$ cat config.mk
export PLATFORM = ihp-sg13g2
export DESIGN_NAME = spart_rx
export DESIGN_NICKNAME = d
export VERILOG_FILES = /design/src/rtl/spart_pkg.sv /design/src/rtl/spart_sync.sv /design/src/rtl/spart_rx.sv
export SDC_FILE = /design/constraint.sdc
export NUM_CORES = 1
export LEC_CHECK = 0
export BUFFER_PORTS_ARGS = -buffer_cell sg13g2_buf_2
export CAP_MARGIN = 20
export CORE_MARGIN = 22
export CORE_UTILIZATION = 60
export CTS_CLUSTER_DIAMETER = 30
export DETAILED_ROUTE_END_ITERATION = 6
export PLACE_DENSITY = 0.84
export SLEW_MARGIN = 10
export SYNTH_ARGS = -nofsm -noshare
export SYNTH_HDL_FRONTEND = slang
export SYNTH_SLANG_ARGS = --single-unit
$ cat constraint.sdc
create_clock -name clk -period 1.45 [get_ports clk]
set_input_delay 0.2175 -clock clk [delete_from_list [all_inputs] [get_ports clk]]
set_output_delay 0.2175 -clock clk [all_outputs]
set_load 0.05 [all_outputs]
$ cat src/rtl/spart_pkg.sv
// Shared SPART definitions: receive FSM states and bus register addresses.
package spart_pkg;

  // Receive FSM states
  typedef enum logic [1:0] {
    IDLE  = 2'd0,
    START = 2'd1,
    DATA  = 2'd2,
    STOP  = 2'd3
  } rx_state_t;

  // ioaddr decode, common to the TX, RX and baud generator stages
  localparam logic [1:0] ADDR_DATA   = 2'b00;
  localparam logic [1:0] ADDR_STATUS = 2'b01;
  localparam logic [1:0] ADDR_DB_LO  = 2'b10;
  localparam logic [1:0] ADDR_DB_HI  = 2'b11;

endpackage

$ cat src/rtl/spart_sync.sv
// Multi-flop synchronizer for an asynchronous level input.
// Flops preset to 1 so an idle-high serial line never shows a false edge
// coming out of reset.
module spart_sync #(
  parameter int STAGES = 2
) (
  input  logic clk,
  input  logic rst,
  input  logic d,
  output logic q
);

  logic [STAGES-1:0] chain;

  // Shift the raw input through the flop chain
  always_ff @(posedge clk) begin
    if (rst) chain <= '1;
    else     chain <= (chain << 1) | STAGES'(d);
  end

  assign q = chain[STAGES-1];

endmodule

$ cat src/rtl/spart_rx.sv
// SPART receive stage: recovers 8N1 frames from rxd using the 16x
// oversample tick from the baud generator, holds the last byte and
// reports data-available, framing-error and overrun status to the bus.
//
// Bus handshake: a read is a single-cycle strobe (iocs & iorw) decoded by
// ioaddr; its side effects (clearing rda or the sticky errors) land on the
// next clk. A flag being set in the same cycle always wins over its clear.
//
// The FSM state is held in the internal signal `state` (rx_state_t) so
// checkers can bind to it directly.
module spart_rx
  import spart_pkg::*;
#(
  parameter int DATA_BITS   = 8,
  parameter int OVERSAMPLE  = 16,
  parameter int SYNC_STAGES = 2
) (
  input  logic                 clk,
  input  logic                 rst,
  input  logic                 baud_en,
  input  logic                 rxd,
  input  logic                 iocs,
  input  logic                 iorw,
  input  logic [1:0]           ioaddr,
  output logic [DATA_BITS-1:0] rx_data,
  output logic                 rda,
  output logic                 framing_err,
  output logic                 overrun
);

  localparam int TW = $clog2(OVERSAMPLE);
  localparam int BW = $clog2(DATA_BITS + 1);

  // Mid start bit is half a bit in; every later sample is a full bit later
  localparam logic [TW-1:0] TICK_MID  = TW'(OVERSAMPLE / 2 - 1);
  localparam logic [TW-1:0] TICK_LAST = TW'(OVERSAMPLE - 1);
  localparam logic [BW-1:0] BIT_LAST  = BW'(DATA_BITS - 1);

  logic rxd_s;

  rx_state_t            state, state_next;
  logic [TW-1:0]        tick_cnt, tick_next;
  logic [BW-1:0]        bit_cnt, bit_next;
  logic [DATA_BITS-1:0] shift_reg, shift_next;
  logic [DATA_BITS:0]   shift_in;
  logic                 byte_done, frame_bad;

  logic                 data_read, status_read;
  logic [DATA_BITS-1:0] rx_data_next;
  logic                 rda_next, framing_err_next, overrun_next;

  spart_sync #(.STAGES(SYNC_STAGES)) u_sync (
    .clk (clk),
    .rst (rst),
    .d   (rxd),
    .q   (rxd_s)
  );

  // New sample enters at the MSB so the LSB-first byte ends up aligned
  assign shift_in = {rxd_s, shift_reg};

  // FSM state, counters and shift register
  always_ff @(posedge clk) begin
    if (rst) begin
      state     <= IDLE;
      tick_cnt  <= '0;
      bit_cnt   <= '0;
      shift_reg <= '0;
    end else begin
      state     <= state_next;
      tick_cnt  <= tick_next;
      bit_cnt   <= bit_next;
      shift_reg <= shift_next;
    end
  end

  // Next-state logic: counters only move on baud_en; leaving IDLE does not wait for a tick
  always_comb begin
    state_next = state;
    tick_next  = tick_cnt;
    bit_next   = bit_cnt;
    shift_next = shift_reg;
    byte_done  = 1'b0;
    frame_bad  = 1'b0;
    case (state)
      IDLE: begin
        if (!rxd_s) begin
          state_next = START;
          tick_next  = '0;
        end
      end
      START: begin
        if (baud_en) begin
          if (tick_cnt == TICK_MID) begin
            tick_next = '0;
            if (!rxd_s) begin
              state_next = DATA;
              bit_next   = '0;
            end else begin
              // Glitch shorter than half a bit: ignore it
              state_next = IDLE;
            end
          end else begin
            tick_next = tick_cnt + 1'b1;
          end
        end
      end
      DATA: begin
        if (baud_en) begin
          if (tick_cnt == TICK_LAST) begin
            shift_next = shift_in[DATA_BITS:1];
            tick_next  = '0;
            bit_next   = bit_cnt + 1'b1;
            if (bit_cnt == BIT_LAST) state_next = STOP;
          end else begin
            tick_next = tick_cnt + 1'b1;
          end
        end
      end
      STOP: begin
        if (baud_en) begin
          if (tick_cnt == TICK_LAST) begin
            tick_next  = '0;
            state_next = IDLE;
            if (rxd_s) byte_done = 1'b1;
            else       frame_bad = 1'b1;
          end else begin
            tick_next = tick_cnt + 1'b1;
          end
        end
      end
      default: state_next = IDLE;
    endcase
  end

  // Bus read decode; writes and divisor addresses have no effect here
  always_comb begin
    data_read   = 1'b0;
    status_read = 1'b0;
    case (ioaddr)
      ADDR_DATA:              data_read   = iocs & iorw;
      ADDR_STATUS:            status_read = iocs & iorw;
      ADDR_DB_LO, ADDR_DB_HI: ;
      default:                ;
    endcase
  end

  // Status flag update: set beats clear; overrun only if the old byte was not consumed this cycle
  always_comb begin
    rx_data_next     = rx_data;
    rda_next         = rda;
    framing_err_next = framing_err;
    overrun_next     = overrun;

    if (byte_done)      rda_next = 1'b1;
    else if (data_read) rda_next = 1'b0;

    if (byte_done) rx_data_next = shift_reg;

    if (frame_bad)        framing_err_next = 1'b1;
    else if (status_read) framing_err_next = 1'b0;

    if (byte_done && rda && !data_read) overrun_next = 1'b1;
    else if (status_read)               overrun_next = 1'b0;
  end

  // Registered outputs
  always_ff @(posedge clk) begin
    if (rst) begin
      rx_data     <= '0;
      rda         <= 1'b0;
      framing_err <= 1'b0;
      overrun     <= 1'b0;
    end else begin
      rx_data     <= rx_data_next;
      rda         <= rda_next;
      framing_err <= framing_err_next;
      overrun     <= overrun_next;
    end
  end

endmodule

==> implementation parameters, run 1 <==
Parameter                              Value

GRT
  Global route hottest layer ... Metal2
  Initial antenna violation count ... 0
  Routing usage on Metal4 ... 0%
  Combined global-route utilization of all metal layers ... 5.881%
  Maximum number of pins on one net before global-route repair ... 9
  Remaining global-route overflow ... 0
  Metal2 Usage GRT ... 17.14%
  Number of global-route vias before repair ... 1338
  Metal3 global-route usage ... 7.672%
  Global-route wire length before repair ... 7956 microns

Die
  Starting utilization of the core area ... 61.23%
  Die X-Extent ... 113.0 microns
  Total Die Area ... 12780 sq um
  Tapcells ... 0
  Ports ... 19
  Area of the placeable core ... 4670 sq um
  Count of standard-cell rows ... 18
  Die Height ... 113.0 microns

Power and ir drop
  PnR Total Power ... 1.510 mW
  Switching share of power ... 14.54%
  Clock power share ... 20.5%
  Sequential share of power ... 76.4%
  Part of the power in combinational logic ... 3.0%
  Total net switching power ... 219.6 uW
  Worst VDD drop ... 3.387 mV
  Power per cell area ... 461.7 nW/um^2
  Cell-internal power ... 1.291 mW
  Leak pwr ... 97.36 nW

Yosys
  Number of warning messages in the yosys log ... 1
  Post-synth cell types ... 25
  Largest cells by area after synthesis ... dfrbpq_1 53%, nand2_1 6.9%, a21oi_1 6.0%, o21ai_1 6.0%, a21oi_2 4.1%
  Flip-flop and latch count after synthesis ... 31
  Cell area after technology mapping ... 2859 sq um
  Most used DFF post-synth ... dfrbpq_1
  Cell type with the highest aggregate area in the netlist ... dfrbpq_1
  Average instance area after synthesis ... 16.53 sq um
  Most frequent cells after synthesis ... 31 x dfrbpq_1, 27 x nand2_1, 19 x a21oi_1, 19 x o21ai_1, 14 x nor2_1
  Synthesized instance count ... 173
  Most numerous cell in the Yosys netlist ... dfrbpq_1
  Sequential area share after synthesis ... 53.11%
  Share of the synthesized area in the top cell type ... 53.11%

Clock network
  Number of setup buffers added after CTS ... 0
  Clock buffers created by TritonCTS ... 9
  Root buf cell ... buf_2
  Longest Clk Path Bufs ... 2
  Clock-pin slew reported for the worst setup and hold paths after clock tree synthesis ... 0.05 ns
  CTS tree ... built
  Post_cts resized ... 0
  Clock latency at the later pin of the worst-skew pair ... 0.24 ns
  H-tree depth ... 3
  Total of hold buffers inserted after clock tree synthesis ... 0
  Num Clock Sinks ... 31

STA
  RSZ-0062 raised after global routing ... no
  Post-route setup TNS ... 0 ns
  Final hold viol count ... 0
  Final critical path time including I/O delays and setup ... 1.196 ns
  Number of max-fanout violations in the final report ... 0
  Least-Margin Pin Slew ... 0.2411 ns
  Number of setup violations in the final report ... 0
  Total count of max-transition violations in the final report ... 0
  Fmax ... 0.8358 GHz
  Share of the clock period used by the worst path ... 82.51%
  Final worst clock skew ... 0.007723 ns
  Worst hold slack across all endpoints ... 0.1443 ns
  Rel. slew slack ... 90.38%

Layout
  Ratio of cells with drive above 1 in the final layout ... 17.24%
  Layout-stage area growth over the synthesis result ... 14.40%
  Post-Layout Inst Area ... 3271 sq um
  Final #Nets ... 241
  Combined flip-flop and latch cell area ... 1519 sq um
  Final core utilization ... 70.05%
  Number of diodes added for antenna fixing ... 0
  Fill cell total of the finished layout ... 244
  Area of the multi-input gates ... 1174 sq um

Route
  Avg WL per Cell ... 21.23 microns
  Vias per cell ... 5.746
  Via Count ... 1333
  Metal3 layer wire length in the routed design ... 1850 microns
  Remaining routing DRC violations ... 0
  Metal2 Wirelength ... 2888 microns
  Drt pass-1 iters ... 4
  Metal4 Wirelength ... 186 microns
  Final wirelength ... 4925 microns
  Detail Route Antenna Nets ... 0
  Iter 0 DRT Violations ... 84

Hold path
  Kind of path behind the tightest hold check ... primary input to register

Placement
  Post-detailed-placement half-perimeter wirelength ... 3850 microns
  Post-DP Area ... 3184 sq um
  Global placer's final weighted congestion ... 0.4734
  Buffers added on ports ... 18

Setup path
  Worst endpoint data arrival time ... 1.32 ns
  CP Max Fanout ... 8
  Element type at the critical path end ... register
  Critical path class ... register to register
  Critical path launch point type ... register
  Required time of the critical path ... 1.57 ns

Outcome
  Status ... finished clean

Run
  Count of maximum capacitance violations ... 0
## per-stage QoR
stage / instances / setup WS, ns
after detailed placement: 222 / 0.2095
after global routing: 232 / 0.1853
after CTS: 232 / 0.2593
after global placement: 222 / 0.2596
after floorplan: 203 / 0.5476
final: 232 / 0.2536
## routing by layer
metal / vias to the layer above / part of all wire, %
Metal4: 0 / 3.8
Metal1: 695 / -
Metal2: 601 / 59
Metal5: - / 0
Metal3: 37 / 38
## cell families after synthesis
kind of cell / count (synthesis) / share of synthesized area, %
flops: 31 / 53.11
simple gates: 78 / 23.41
buf+inv: 13 / 5.584
other cells: 1 / 0.2538
compound gates: 50 / 17.64
## placed cells by master, fill, tap and decap left out, types with 2 or more instances in the layout
cell,Yosys,layout
nor4_1,2,2
or2_1,4,4
buf_2,1,27
tiehi,1,31
nor2b_1,4,4
a21oi_1,19,19
a22oi_1,4,4
nand2_1,27,27
o21ai_1,19,19
dfrbpq_1,31,31
or3_1,2,2
inv_1,3,4
buf_1,2,10
nand2b_1,11,11
a21oi_2,8,8
nand4_1,2,2
and2_1,4,4
nor3_2,2,2
nor2_2,2,2
nor2_1,14,14
nand3_1,2,2
## worst max-delay path: stages (launching register included)
cell,delay [ns]
dfrbpq_1,0.23
nand4_1,0.18
buf_1,0.18
buf_4,0.13
buf_1,0.13
o21ai_1,0.14
a21oi_1,0.09
## final timing paths
check	startpoint	to	slack [ns]	cells past startpoint
worst max-delay path	tick_cnt[1]	rx_data[2]	0.25	6
worst min-delay path	rxd	u_sync.chain[0]	0.14	2
worst max register to register	tick_cnt[1]	rx_data[2]	0.25	6
worst min register to register	u_sync.chain[0]	u_sync.chain[1]	0.29	1
## power by group through the flow
stage,Clock (mW),Combinational [mW],Sequential [mW]
final,0.310,0.0457,1.15
after global routing,0.354,0.0507,1.15
after CTS,0.322,0.0440,1.15
after detailed placement,0,0.0438,1.17
after global placement,0,0.0420,1.17
after floorplan,0,0.0335,1.17
## cell type report
cell class	instances	area share, %
flip-flops and latches	31	46.42
multi-input cells	128	35.88
repair buffers	29	7.654
tie cells	31	6.877
inverters	3	0.4992
clock inverters	1	0.1664
clock buffers	9	2.496
Note: power is estimated with default switching activity, not from simulation.
==> run 2: changes to the inputs <==
Settings changed: ABC_AREA from default to 1, CORE_UTILIZATION 60 to 51, PLACE_DENSITY 0.84 to 0.76.
Clock period 1.45 ns to 1.1 ns, I/O delays scaled along.
==> implementation parameters, run 2 <==
Parameter                              Value

Outcome
  Status ... finished clean

Layout
  Layout-stage area growth over the synthesis result ... 19.92%
  Commonest cells after routing, fill and taps aside ... 31 x tiehi, 28 x inv_1, 28 x dfrbpq_1, 25 x a21oi_1, 21 x buf_2
  Non-filler cells in the finished layout ... 247 (+6.5%)
  Commonest non-fill, non-tap cell in the layout ... tiehi
  Post-Layout Inst Area ... 3342 sq um (+2.2%)
  Final #Nets ... 256 (+6.2%)
  Ratio of cells with drive above 1 in the final layout ... 17.81% (+0.57 points)
  Number of diodes added for antenna fixing ... 0 (unchanged)

Power and ir drop
  Worst VDD drop ... 6.269 mV (+85%)
  Leak pwr ... 134.0 nW (+38%)
  PnR Total Power ... 2.510 mW (+66%)
  Power per cell area ... 751.1 nW/um^2 (+63%)

STA
  Post-route setup TNS ... 0 ns (unchanged)
  RSZ-0062 raised after global routing ... yes
  Final hold viol count ... 0 (unchanged)
  Final worst clock skew ... 0.006207 ns (-0.001517 ns)
  Number of setup violations in the final report ... 0 (unchanged)
  Least-Margin Pin Slew ... 0.1875 ns (-0.05359 ns)
  Total count of max-transition violations in the final report ... 0 (unchanged)
  Number of max-fanout violations in the final report ... 0 (unchanged)
  Final critical path time including I/O delays and setup ... 1.018 ns (-0.1787 ns)
  Fmax ... 0.9825 GHz (+18%)
  Rel. slew slack ... 92.52% (+2.1 points)
  Final Worst Setup Slack ... 0.08224 ns (-0.1713 ns)
  Share of the clock period used by the worst path ... 92.52% (+10 points)

Die
  Starting utilization of the core area ... 52.84% (-8.4 points)
  Die X-Extent ... 117.9 microns (+4.3%)
  Area of the placeable core ... 5274 sq um (+13%)
  Total Die Area ... 13910 sq um (+8.8%)
  Count of standard-cell rows ... 19 (+1)
  Ports ... 19 (unchanged)
  Die Height ... 117.9 microns (+4.3%)
  Tapcells ... 0 (unchanged)

Placement
  Post-detailed-placement half-perimeter wirelength ... 3179 microns (-17%)
  Buffers added on ports ... 18 (unchanged)
  Global placer's final weighted congestion ... 0.5335 (+13%)
  Worst Setup Slack post-DPL ... 0.07470 ns (-0.1348 ns)
  Post-DP Area ... 3163 sq um (-0.68%)
  # placed instances ... 234 (+5.4%)

Setup path
  Required time of the critical path ... 1.19 ns (-0.38 ns)
  Critical path class ... register to register
  Highest-delay cell along the critical path ... dfrbpq_2
  Worst endpoint data arrival time ... 1.11 ns (-0.21 ns)
  Launching point of the worst reg2reg path ... tick_cnt[0]
  Maximum cell stage delay along the critical path ... 0.20 ns (-0.03 ns)
  Family with the most delay on the worst path ... simple AND/OR/NAND/NOR gates
  Worst path buffer plus inverter count ... 2 (-1)
  Critical path launch point type ... register
  Cells along the critical path ... nand2_2 -> nor3_2 -> nand3_1 -> buf_4 -> buf_1 -> a21oi_1
  R2r setup slk ... 0.08 ns (-0.17 ns)
  Terminus of the critical flop-to-flop path ... shift_reg[5]
  Element type at the critical path end ... register
  R2R depth ... 6 (unchanged)
  CP Max Fanout ... 8 (unchanged)

Clock network
  Longest Clk Path Bufs ... 2 (unchanged)
  Clock-pin slew reported for the worst setup and hold paths after clock tree synthesis ... 0.04 ns (about the same)
  Num Clock Sinks ... 31 (unchanged)
  H-tree depth ... 3 (unchanged)
  Total of hold buffers inserted after clock tree synthesis ... 0 (unchanged)
  Root buf cell ... buf_4
  Clock latency at the later pin of the worst-skew pair ... 0.22 ns (-0.02 ns)
  CTS tree ... built
  Clock buffers created by TritonCTS ... 9 (unchanged)

Yosys
  Synthesized instance count ... 179 (+3.5%)
  Simple-gate area share of the yosys netlist ... 20.05% (-3.4 points)
  Largest cells by area after synthesis ... dfrbpq_1 54%, a21oi_1 8.5%, o21ai_1 6.5%, inv_1 5.3%, nor2_1 4.4%
  Share of the synthesized area in the top cell type ... 54.49% (+1.4 points)
  Most numerous cell in the Yosys netlist ... dfrbpq_1
  Cell type with the highest aggregate area in the netlist ... dfrbpq_1
  Multiplexer share of the synthesized area ... 0% (unchanged)
  Post-synth cell types ... 23 (-8.0%)
  Flip-flop and latch count after synthesis ... 31 (unchanged)
  Number of warning messages in the yosys log ... 1 (unchanged)
  Cell area after technology mapping ... 2787 sq um (-2.5%)
  Main combinational cell family by area after synthesis ... simple AND/OR/NAND/NOR gates
  Most frequent cells after synthesis ... 31 x dfrbpq_1, 27 x inv_1, 26 x a21oi_1, 20 x o21ai_1, 17 x nor2_1
  Sequential area share after synthesis ... 54.49% (+1.4 points)
  Post-synthesis share of cell area spent on xor and xnor gates ... 0% (unchanged)
  Compound-cell area share of the yosys netlist ... 15.36% (-2.3 points)
  Average instance area after synthesis ... 15.57 sq um (-5.8%)
  Most used DFF post-synth ... dfrbpq_1

Run
  Count of maximum capacitance violations ... 0 (unchanged)

Route
  Via Count ... 1231 (-7.7%)
  Drt pass-1 iters ... 4 (unchanged)
  Iter 0 DRT Violations ... 58 (-31%)
  Remaining routing DRC violations ... 0 (unchanged)
  Vias per cell ... 4.984 (-13%)
  Avg WL per Cell ... 17.00 microns (-20%)
  Detail Route Antenna Nets ... 0 (unchanged)
  Final wirelength ... 4199 microns (-15%)

GRT
  Remaining global-route overflow ... 0 (unchanged)
  Maximum number of pins on one net before global-route repair ... 9 (unchanged)
  Number of global-route vias before repair ... 1289 (-3.7%)
  Global-route wire length before repair ... 6825 microns (-14%)
  Combined global-route utilization of all metal layers ... 4.487% (-1.4 points)
  Initial antenna violation count ... 0 (unchanged)

Hold path
  Worst Hold Path Cells ... 2 (unchanged)
  Worst Hold Path EP ... u_sync.chain[0]
  Kind of path behind the tightest hold check ... primary input to register
  Hold_sp ... rxd
run 2: cell types whose count changed after synthesis, sizes merged, moves of 4 or more:
cell	previous run	this run
nor3	3	7
nand2b	11	4
or2	4	0
inv	3	28
and2	4	0
nand3	2	8
nand2	27	17
run 2: logic make-up (layout without fill, tap and decap cells):
kind of cell / count (synthesis) / in the layout
compound gates: 47 / 47
buf+inv: 35 / 73
flops: 31 / 31
other cells: 1 / 31
simple gates: 65 / 65
run 2: report_power, final:
part | internal (mW) | switching, mW | total, mW
combinational | 0.132 | 0.189 | 0.322
clock | 0.301 | 0.260 | 0.561
sequential | 1.59 | 0.0360 | 1.63
run 2: timing repair:
action | 4_1_cts | 5_1_grt
setup buffers | 0 | 3
resized for setup | 0 | 8
setup endpoints to repair | 0 | 12
run 2: layout make-up:
type | count | area (sq um)
clock buffer | 9 | 130.6
clock inverter | 1 | 5.443
fill | 283 | 1932
inverter | 28 | 157.9
multi-input combinational | 112 | 999.7
sequential | 31 | 1524
tie | 31 | 225.0
timing repair buffer | 35 | 299.4
run 2: per-stage QoR:
step / hold slack (ns) / util [%]
finish: 0.1111 / 63.36
global route: 0.09240 / 63.36
CTS: 0.09936 / 62.54
detailed placement: 0.2636 / 59.96
global placement: 0.2596 / 59.96
floorplan: 0.2526 / -
run 2: worst max-delay path by stage:
stage / start / slack, ns / end / depth (start not counted)
floorplan: state[1] / 0.19 / shift_reg[6] / 7
global placement: state[0] / 0.08 / state[1] / 7
detailed placement: baud_en / 0.07 / state[1] / 8
CTS: tick_cnt[0] / 0.05 / rx_data[1] / 6
global route: tick_cnt[0] / -0.01 / shift_reg[2] / 6
finish: tick_cnt[0] / 0.08 / shift_reg[5] / 6
run 2: per-layer routing:
| metal | track usage (%) | wire length, microns | vias up |
|---|---|---|---|
| Metal4 | 0 | 41 | 0 |
| Metal1 | - | - | 708 |
| Metal2 | 10.72 | 2267 | 514 |
| Metal3 | 7.593 | 1890 | 9 |
| Metal5 | 0 | 0 | - |
